### src/rtl/mem_arb_pkg.sv
// Shared types and default widths for the unified-memory port arbiter.
// Latency: n/a (types only).
// Backpressure: n/a (types only).
package mem_arb_pkg;

  localparam int DEF_AW = 8;
  localparam int DEF_DW = 8;

  typedef enum logic [1:0] {
    IDLE = 2'd0,
    BUSY = 2'd1,
    RESP = 2'd2
  } state_e;

  typedef enum logic {
    GNT_IF = 1'b0,
    GNT_D  = 1'b1
  } gnt_e;

endpackage

### src/rtl/mem_arb_wdog.sv
// Saturating watchdog counting BUSY cycles without a memory acknowledge.
// Latency: expired_o is combinational on the cycle the count would reach TIMEOUT.
// Backpressure: none; the counter holds whenever en_i is low.
module mem_arb_wdog #(
  parameter int TIMEOUT = 15
) (
  input  logic clk,
  input  logic rst_n,
  input  logic clr_i,
  input  logic en_i,
  output logic expired_o
);

  localparam int CW = $clog2(TIMEOUT + 1);
  localparam logic [CW-1:0] LIMIT = CW'(TIMEOUT - 1);
  localparam logic [CW-1:0] MAXV  = CW'(TIMEOUT);

  logic [CW-1:0] cnt_q, cnt_d;

  // Clear on a new grant, count up while enabled, saturate at TIMEOUT.
  always_comb begin
    cnt_d = cnt_q;
    if (clr_i) begin
      cnt_d = '0;
    end else if (en_i && (cnt_q != MAXV)) begin
      cnt_d = cnt_q + CW'(1);
    end
  end

  // Counter register.
  always_ff @(posedge clk or negedge rst_n) begin
    if (!rst_n) begin
      cnt_q <= '0;
    end else begin
      cnt_q <= cnt_d;
    end
  end

  // This enabled cycle is the TIMEOUT-th one without an acknowledge.
  assign expired_o = en_i && (cnt_q >= LIMIT);

endmodule

### src/rtl/mem_port_arbiter.sv
// Arbitrates a single-port memory between fetch and load/store; optional round-robin tie-break via MEM_ARB_RR_EN.
// Latency: grant in IDLE, mem_req next cycle, done pulse one cycle after mem_ack (3-cycle minimum period).
// Backpressure: requesters hold req until done; stalls are combinational; no access is cancelled once started.
module mem_port_arbiter
  import mem_arb_pkg::*;
#(
  parameter int AW      = DEF_AW,
  parameter int DW      = DEF_DW,
  parameter int TIMEOUT = 15
) (
  input  logic          clk,
  input  logic          rst_n,
  input  logic          if_req,
  input  logic [AW-1:0] if_addr,
  output logic [DW-1:0] if_rdata,
  output logic          if_done,
  output logic          if_stall,
  input  logic          d_req,
  input  logic          d_we,
  input  logic [AW-1:0] d_addr,
  input  logic [DW-1:0] d_wdata,
  output logic [DW-1:0] d_rdata,
  output logic          d_done,
  output logic          d_stall,
  output logic          mem_req,
  output logic          mem_we,
  output logic [AW-1:0] mem_addr,
  output logic [DW-1:0] mem_wdata,
  input  logic [DW-1:0] mem_rdata,
  input  logic          mem_ack,
  output logic          bus_err
);

  state_e        state_q, state_d;
  gnt_e          gnt_q, gnt_d, winner;
  logic          mem_req_q, mem_req_d;
  logic          mem_we_q, mem_we_d;
  logic [AW-1:0] mem_addr_q, mem_addr_d;
  logic [DW-1:0] mem_wdata_q, mem_wdata_d;
  logic [DW-1:0] if_rdata_q, if_rdata_d;
  logic [DW-1:0] d_rdata_q, d_rdata_d;
  logic          bus_err_q, bus_err_d;
  logic          any_req, tie, grant;
  logic          wd_en, wd_expired;

  assign any_req = if_req | d_req;
  assign tie     = if_req & d_req;
  assign grant   = (state_q == IDLE) && any_req;
  assign wd_en   = (state_q == BUSY) && !mem_ack;

`ifdef MEM_ARB_RR_EN
  // Holds the requester that took the previous tie; reset to data so fetch takes the first tie.
  gnt_e tie_win_q, tie_win_d;

  // Winner selection: on a tie the previous tie winner yields.
  always_comb begin
    tie_win_d = tie_win_q;
    winner    = d_req ? GNT_D : GNT_IF;
    if (tie) begin
      winner = (tie_win_q == GNT_D) ? GNT_IF : GNT_D;
      if (grant) begin
        tie_win_d = winner;
      end
    end
  end

  // Tie-history register.
  always_ff @(posedge clk or negedge rst_n) begin
    if (!rst_n) begin
      tie_win_q <= GNT_D;
    end else begin
      tie_win_q <= tie_win_d;
    end
  end
`else
  // Winner selection: data belongs to the older instruction, so it wins ties.
  always_comb begin
    winner = d_req ? GNT_D : GNT_IF;
  end
`endif

  mem_arb_wdog #(
    .TIMEOUT (TIMEOUT)
  ) u_wdog (
    .clk       (clk),
    .rst_n     (rst_n),
    .clr_i     (grant),
    .en_i      (wd_en),
    .expired_o (wd_expired)
  );

  // FSM state register.
  always_ff @(posedge clk or negedge rst_n) begin
    if (!rst_n) begin
      state_q <= IDLE;
    end else begin
      state_q <= state_d;
    end
  end

  // FSM next-state: an access always runs to RESP, by acknowledge or by watchdog.
  always_comb begin
    state_d = state_q;
    case (state_q)
      IDLE:    if (any_req) state_d = BUSY;
      BUSY:    if (mem_ack || wd_expired) state_d = RESP;
      RESP:    state_d = IDLE;
      default: state_d = IDLE;
    endcase
  end

  // FSM outputs: done pulses in RESP for the granted side; stalls follow req/done directly.
  always_comb begin
    if_done  = (state_q == RESP) && (gnt_q == GNT_IF);
    d_done   = (state_q == RESP) && (gnt_q == GNT_D);
    if_stall = if_req & ~if_done;
    d_stall  = d_req & ~d_done;
  end

  // Datapath next-state: latch the access on grant, capture or abort it in BUSY.
  always_comb begin
    gnt_d       = gnt_q;
    mem_req_d   = mem_req_q;
    mem_we_d    = mem_we_q;
    mem_addr_d  = mem_addr_q;
    mem_wdata_d = mem_wdata_q;
    if_rdata_d  = if_rdata_q;
    d_rdata_d   = d_rdata_q;
    bus_err_d   = bus_err_q;
    if (grant) begin
      gnt_d     = winner;
      mem_req_d = 1'b1;
      if (winner == GNT_D) begin
        mem_we_d    = d_we;
        mem_addr_d  = d_addr;
        mem_wdata_d = d_wdata;
      end else begin
        mem_we_d    = 1'b0;
        mem_addr_d  = if_addr;
        mem_wdata_d = '0;
      end
    end else if (state_q == BUSY) begin
      if (mem_ack) begin
        mem_req_d = 1'b0;
        if (gnt_q == GNT_D) begin
          d_rdata_d = mem_rdata;
        end else begin
          if_rdata_d = mem_rdata;
        end
      end else if (wd_expired) begin
        mem_req_d = 1'b0;
        bus_err_d = 1'b1;
        if (gnt_q == GNT_D) begin
          d_rdata_d = '0;
        end else begin
          if_rdata_d = '0;
        end
      end
    end
  end

  // Datapath registers; reset abandons any in-flight access.
  always_ff @(posedge clk or negedge rst_n) begin
    if (!rst_n) begin
      gnt_q       <= GNT_IF;
      mem_req_q   <= 1'b0;
      mem_we_q    <= 1'b0;
      mem_addr_q  <= '0;
      mem_wdata_q <= '0;
      if_rdata_q  <= '0;
      d_rdata_q   <= '0;
      bus_err_q   <= 1'b0;
    end else begin
      gnt_q       <= gnt_d;
      mem_req_q   <= mem_req_d;
      mem_we_q    <= mem_we_d;
      mem_addr_q  <= mem_addr_d;
      mem_wdata_q <= mem_wdata_d;
      if_rdata_q  <= if_rdata_d;
      d_rdata_q   <= d_rdata_d;
      bus_err_q   <= bus_err_d;
    end
  end

  assign mem_req   = mem_req_q;
  assign mem_we    = mem_we_q;
  assign mem_addr  = mem_addr_q;
  assign mem_wdata = mem_wdata_q;
  assign if_rdata  = if_rdata_q;
  assign d_rdata   = d_rdata_q;
  assign bus_err   = bus_err_q;

endmodule

### config.mk
export PLATFORM = ihp-sg13g2
export DESIGN_NAME = mem_port_arbiter
export DESIGN_NICKNAME = d
export VERILOG_FILES = /design/src/rtl/mem_arb_pkg.sv /design/src/rtl/mem_arb_wdog.sv /design/src/rtl/mem_port_arbiter.sv
export SDC_FILE = /design/constraint.sdc
export NUM_CORES = 1
export LEC_CHECK = 0
export ABC_AREA = 1
export BUFFER_PORTS_ARGS = -buffer_cell sg13g2_buf_4
export CAP_MARGIN = 20
export CORE_UTILIZATION = 40
export DETAILED_ROUTE_END_ITERATION = 7
export GPL_TIMING_DRIVEN = 0
export MAX_ROUTING_LAYER = Metal4
export PLACE_DENSITY = 0.68
export SYNTH_ARGS = -nofsm -noshare
export SYNTH_HDL_FRONTEND = slang
export SYNTH_SLANG_ARGS = --single-unit
### constraint.sdc
create_clock -name clk -period 1.1 [get_ports clk]
set_clock_uncertainty 0.1 [all_clocks]
set_input_delay 0.165 -clock clk [delete_from_list [all_inputs] [get_ports clk]]
set_output_delay 0.165 -clock clk [all_outputs]
set_load 0.03 [all_outputs]
==> flow_summary.json, run 1 <==
{
  "status": "completed",
  "holdPathEnd": "mem_addr[1]",
  "reg2reg_slack_ns": 0.05,
  "intPower_mw": 4.29,
  "cp-end-kind": "output pin",
  "synth_ff_type": "dfrbpq_1",
  "drc": 0,
  "relSlewSlack_pct": 90.5,
  "synth_top_area_cell": "dfrbpq_1",
  "die_y_um": 128,
  "syn_to_final_growth_pct": 50.3,
  "initial_utilization_pct": 41.1,
  "tightest_slew_ns": 0.238,
  "clock_sinks": 42,
  "cts.clk_slew.worst_paths_ns": 0.04,
  "grt_pass1_vias": 1836,
  "antenna_left": 0,
  "grt_usage_pct": 9.50,
  "synth_top_cell_area_share_pct": 59.6,
  "finalCritPeriodShare_pct": 97.7,
  "hold_depth": 3,
  "reg2regPathDepth": 8,
  "overflow": 0,
  "wl_metal2_mm": 3.95,
  "vdd_ir_drop_max_mv": 28.9,
  "rsz0062_at_grt": "true",
  "hold_path_class": "in2reg",
  "fin_nets": 377,
  "ys_ff_latch": 42,
  "finalHoldViolations": 0,
  "power_density_nw_per_um2": 1190,
  "p_total_mw": 6.19,
  "grt_pass1_wl_mm": 11.9,
  "grt_max_degree": 9,
  "portBuffers": 75,
  "yosysUniqueCellTypes": 20,
  "hpwl_mm": 6.15,
  "clkPwrFrac_pct": 10.8,
  "yosysWarnings": 1,
  "drtPass1Iterations": 4,
  "metal3_length_mm": 4.02,
  "drive_above_1_share_pct": 37.6,
  "fp.dieArea_um2": 16400,
  "pwr-share-comb_pct": 37.4,
  "metal4_length_um": 64,
  "clk_latency_ns": 0.23,
  "cp.required_ns": 0.83,
  "cp.arrival_ns": 0.81,
  "leakagePower_nw": 243,
  "placedCellCount": 310,
  "clockBufferDepth": 2,
  "fp.dieW_um": 128,
  "synth-seq-area-share_pct": 59.6,
  "viasPerCell": 5.12,
  "min_period_ns": 1.07,
  "cts_buffers": 9,
  "io_pins": 77,
  "swShare_pct": 30.7,
  "r2r-end": "if_rdata[5]",
  "worstPathMaxFanout": 8,
  "instances_no_fill": 343,
  "antenna_cells": 0,
  "slew_viol_final": 0,
  "gp_congestion": 0.727,
  "setup.worst_path.class": "in2out",
  "worstHoldStart": "d_addr[1]",
  "finalSetupViolations": 0,
  "yosysMostFrequentCell": "nand2_1",
  "synthCells": 217,
  "root_buffer": "buf_4",
  "wire_per_inst_um": 23.4,
  "antenna_found_initial": 0,
  "cap_violations": 0,
  "taps": 0,
  "synthesis.nets": 255,
  "start_kind": "input pin",
  "cts_tree": "done",
  "finalWirelength_mm": 8.04,
  "synth.area.top_cells": "dfrbpq_1 60%, nand2_1 13%, o21ai_1 7.4%",
  "syn_area_per_cell_um2": 15.9,
  "synth_commonest_cells": "63 x nand2_1, 42 x dfrbpq_1, 28 x o21ai_1, 26 x inv_1, 18 x nand3_1",
  "htree_levels": 3,
  "coreArea_um2": 8400,
  "rr_startpoint": "u_wdog.cnt_q[2]",
  "fanout_violations": 0,
  "switchingPower_mw": 1.90,
  "drt_iter0_markers": 73,
  "seqPwrFrac_pct": 51.8,
  "max_freq_ghz": 0.931,
  "syn_area_um2": 3450,
  "fp-row-count": 24,
  "dr_total_vias": 1755
}
## cells by family (layout without fill, tap and decap cells)
group                  count (synthesis)  in the layout  share of synthesized area (%)
AOI/OAI and AO/OA                     33             33                           8.99
and+or+nand+nor                      107            107                           25.2
DFF                                   42             42                           59.6
buffers and inverters                 35            161                           6.20
## critical path, stage by stage
cell	delay (ns)
buf_4	0.07
inv_4	0.02
buf_2	0.12
buf_1	0.12
buf_4	0.11
nor2_1	0.07
buf_4	0.12
## through the flow
| step | TNS, ns | hold slack [ns] | instance area (µm²) | util [%] | worst slack [ns] |
|---|---|---|---|---|---|
| 2_1_floorplan | 0 | 0.162 | 3470 | - | 0.158 |
| 3_3_place_gp | -0.146 | 0.177 | 4560 | 54.2 | -0.0237 |
| 3_5_place_dp | -9.02 | 0.182 | 4690 | 55.8 | -0.307 |
| 4_1_cts | 0 | 0.000682 | 4960 | 59.0 | 0.0000830 |
| 5_1_grt | -0.569 | 0.0281 | 5190 | 61.7 | -0.0591 |
| 6_report | 0 | 0.0493 | 5190 | 61.7 | 0.0256 |
## cell type report
cell class | count | area [µm²]
fill | 435 | 3220
clock inverter | 6 | 32.7
clock buffer | 9 | 131
buffer | 7 | 56.2
inverter | 28 | 167
multi-input combinational | 140 | 1240
sequential | 42 | 2070
timing repair buffer | 111 | 1500
## sequential cells by signal (all words and copies together) (netlist names)
signal and flops:
u_wdog.cnt_q 4, if_rdata 8, gnt_q 1, mem_wdata 8, mem_req 1, bus_err 1
d_rdata 8, mem_we 1, mem_addr 8, state_q 2
## what timing repair did
action / CTS / global route
gates resized for setup: 7 / 30
pin swaps: 2 / 7
hold buffers: 4 / 5
gates cloned: 0 / 0
endpoints found under the setup margin: 20 / 32
setup buffers: 4 / 5
endpoints found under the hold margin: 4 / 5
## placed cells by master, fill, tap and decap left out, drive strengths merged
cell | Yosys | final
nand2b | 11 | 11
nand4 | 1 | 1
dlygate4sd3 | 0 | 9
inv | 28 | 34
nand3 | 18 | 18
nor2 | 5 | 5
dfrbpq | 42 | 42
o21ai | 28 | 28
buf | 7 | 118
a21oi | 5 | 5
and2 | 1 | 1
nand2 | 67 | 67
nor2b | 1 | 1
nor3 | 3 | 3
## worst max path at each step
stage | startpoint | end
floorplan | state_q[1] | d_stall
global placement | d_req | if_rdata[7]
detailed placement | d_req | if_rdata[4]
CTS | u_wdog.cnt_q[1] | d_rdata[3]
global route | u_wdog.cnt_q[3] | d_rdata[6]
finish | d_req | d_stall
## power groups by stage
stage	clock network [mW]	registers, mW	logic (mW)
after CTS	0.686	3.19	2.19
after global routing	0.756	3.26	2.50
after detailed placement	0	3.19	2.16
after global placement	0	3.20	2.06
final	0.665	3.21	2.31
after floorplan	0	3.66	0.620
## per-layer routing
layer,GRT usage [%],vias up,part of all wire (%)
Metal5,-,-,0
Metal4,0,0,0.80
Metal3,12.3,12,50
Metal2,15.3,775,49
Metal1,-,968,-
Note: power is estimated with default switching activity, not from simulation.
==> run 2: changes to the inputs <==
--- a/config.mk
+++ b/config.mk
@@ -5,14 +5,16 @@
 export SDC_FILE = /design/constraint.sdc
 export NUM_CORES = 1
 export LEC_CHECK = 0
-export ABC_AREA = 1
+export ABC_AREA = 0
 export BUFFER_PORTS_ARGS = -buffer_cell sg13g2_buf_4
 export CAP_MARGIN = 20
+export CORE_MARGIN = 24
 export CORE_UTILIZATION = 40
 export DETAILED_ROUTE_END_ITERATION = 7
 export GPL_TIMING_DRIVEN = 0
 export MAX_ROUTING_LAYER = Metal4
-export PLACE_DENSITY = 0.68
+export PLACE_DENSITY = 0.69
 export SYNTH_ARGS = -nofsm -noshare
 export SYNTH_HDL_FRONTEND = slang
+export SYNTH_HIERARCHICAL = 1
 export SYNTH_SLANG_ARGS = --single-unit
==> flow_summary.json, run 2 <==
{
  "metal2_usage_pct": 14.5,
  "slew_viol_final": 0,
  "synthesis.nets": 193,
  "drive_above_1_share_pct": 41.0,
  "layout_commonest_cell": "buf_4",
  "clk_latency_ns": 0.23,
  "num-fill-cells": 396,
  "cts.clk_slew.worst_paths_ns": 0.05,
  "yosysUniqueCellTypes": 23,
  "grt_pass1_vias": 1637,
  "metal3_length_mm": 3.94,
  "yosysWarnings": 4,
  "coreArea_um2": 7930,
  "cap_violations": 0,
  "relSlewSlack_pct": 90.8,
  "busiest_layer": "Metal2",
  "holdPathEnd": "mem_wdata[1]",
  "synth_ff_type": "dfrbpq_1",
  "r2r-end": "d_rdata[5]",
  "die_y_um": 140,
  "worstHoldStart": "d_wdata[1]",
  "multi_input_area_um2": 1200,
  "setup.worst_path.class": "reg2reg",
  "grtUsagemetal3_pct": 9.78,
  "leakagePower_nw": 226,
  "instances_no_fill": 271,
  "synth_commonest_cells": "42 x dfrbpq_1, 33 x mux2_1, 12 x inv_1, 11 x nand3_1",
  "gp_congestion": 0.716,
  "synthSimpleGateAreaFrac_pct": 12.9,
  "synthMuxAreaShare_pct": 17.8,
  "yosysMostFrequentCell": "dfrbpq_1",
  "layout_common_cells": "83 x buf_4, 39 x dfrbpq_1, 33 x mux2_1, 17 x inv_1, 16 x buf_1",
  "vdd_ir_drop_max_mv": 10.2,
  "reg2regPathDepth": 6,
  "hold_path_class": "in2reg",
  "grt_pass1_wl_mm": 12.2,
  "fanout_violations": 0,
  "whs_ns": 0.0137,
  "tightest_slew_ns": 0.231,
  "hpwl_mm": 6.40,
  "cts_buffers": 9,
  "cp.required_ns": 1.11,
  "root_buffer": "buf_4",
  "cp.arrival_ns": 1.18,
  "cts_tree": "done",
  "rsz0062_at_grt": "true",
  "violations": "setup timing",
  "overflow": 0,
  "syn_area_um2": 3360,
  "hold_depth": 3,
  "use_metal4_pct": 0,
  "cp-end-kind": "register",
  "antenna_found_initial": 0,
  "clockBufferDepth": 2,
  "metal4_length_um": 57,
  "htree_levels": 3,
  "clock_sinks": 42,
  "taps": 0,
  "fin_nets": 305,
  "fp-row-count": 23,
  "synth-seq-area-share_pct": 61.3,
  "synth.area.top_cells": "dfrbpq_1 61%, mux2_1 18%, nand3_1 3.0%",
  "synth_top_area_cell": "dfrbpq_1",
  "syn_area_per_cell_um2": 21.7,
  "grt_usage_pct": 8.26,
  "finalSetupViolations": 24,
  "fp.dieW_um": 140,
  "tns_ns": -1.13,
  "synth_top_cell_area_share_pct": 61.3,
  "finalHoldViolations": 0,
  "status": "finished, violations left",
  "start_kind": "register",
  "power_density_nw_per_um2": 1260,
  "worstPathMaxFanout": 8,
  "grt_max_degree": 9,
  "synth_comb_area_leader": "multiplexers",
  "drt_iter0_markers": 100,
  "finalCritPeriodShare_pct": 106,
  "setup_ws_ns": -0.0680,
  "placedCellCount": 245,
  "io_pins": 77,
  "regArea_um2": 2060,
  "reg2reg_slack_ns": -0.07,
  "drc": 0,
  "finalWirelength_mm": 8.17,
  "final_util_pct": 63.2,
  "wl_metal2_mm": 4.17,
  "min_period_ns": 1.17,
  "ys_ff_latch": 42,
  "rr_startpoint": "u_wdog/cnt_q[2]",
  "yosys.area_share.xor_xnor_pct": 0,
  "antenna_left": 0,
  "max_freq_ghz": 0.856,
  "initial_utilization_pct": 42.3,
  "viasPerCell": 5.58,
  "portBuffers": 76,
  "drtPass1Iterations": 5,
  "wire_per_inst_um": 30.1,
  "synth_compound_area_share_pct": 4.27,
  "p_total_mw": 6.33,
  "fp.dieArea_um2": 19500,
  "syn_to_final_growth_pct": 49.2,
  "antenna_cells": 0,
  "dr_total_vias": 1511,
  "synthCells": 155
}
==> run 2: changes by cell type after synthesis, moves of 7 or more <==
cell | before | now
mux2_1 | 0 | 33
inv_1 | 26 | 12
nand3_1 | 18 | 11
nand2b_1 | 11 | 2
nand2_1 | 63 | 1
and2_1 | 1 | 10
o21ai_1 | 28 | 10
==> run 2: worst max-delay path by stage <==
stage	startpoint	to	depth (start not counted)
after CTS	state_q[1]	d_rdata[5]	8
final	u_wdog/cnt_q[2]	d_rdata[5]	6
after global routing	state_q[1]	d_rdata[6]	8
after floorplan	state_q[1]	if_rdata[0]	7
after global placement	mem_ack	if_rdata[0]	8
after detailed placement	mem_ack	if_rdata[1]	9
==> run 2: logic make-up after synthesis <==
| logic type | after synthesis |
|---|---|
| muxes | 33 |
| AOI/OAI and AO/OA | 15 |
| DFF | 42 |
| buffers and inverters | 19 |
| and+or+nand+nor | 46 |
==> run 2: layout make-up <==
class / count / share of cell area [%]
Clock buffer: 9 / 2.61
Multi-Input combinational cell: 94 / 24.0
Sequential cell: 42 / 41.2
Inverter: 12 / 1.34
Timing Repair Buffer: 102 / 28.9
Clock inverter: 6 / 0.652
Buffer: 6 / 1.27
==> run 2: where the power goes <==
part | switching, mW | total, mW | internal [mW]
Sequential | 0.258 | 3.24 | 2.98
Clock | 0.354 | 0.671 | 0.317
Combinational | 1.20 | 2.42 | 1.23
==> run 2: critical path, cell delays in order, from the launching register on <==
cell,delay (ns)
dfrbpq_1,0.23
nand3_1,0.15
nor2_2,0.10
nor2_2,0.07
or3_2,0.17
buf_8,0.10
mux2_1,0.13
==> run 2: per-stage QoR <==
| step | worst slack (ns) | cell area [µm²] |
|---|---|---|
| after floorplan | -0.209 | 3380 |
| after global placement | -0.543 | 4480 |
| after detailed placement | -0.623 | 4580 |
| after CTS | -0.0805 | 4920 |
| after global routing | -0.107 | 5010 |
| final | -0.0680 | 5010 |
==> run 2: layer usage <==
layer | share of wire (%) | vias to the layer above
Metal1 | - | 789
Metal2 | 51 | 708
Metal3 | 48 | 14
Metal4 | 0.70 | 0
Metal5 | 0 | -
==> run 2: what timing repair did <==
| item | 4_1_cts | 5_1_grt |
|---|---|---|
| setup endpoints to repair | 34 | 36 |
| endpoints found under the hold margin | 5 | 1 |
| hold buffers | 5 | 1 |
| pin swaps | 4 | 5 |
| resized for setup | 11 | 16 |
| cloned | 0 | 0 |
| setup buffers | 7 | 2 |
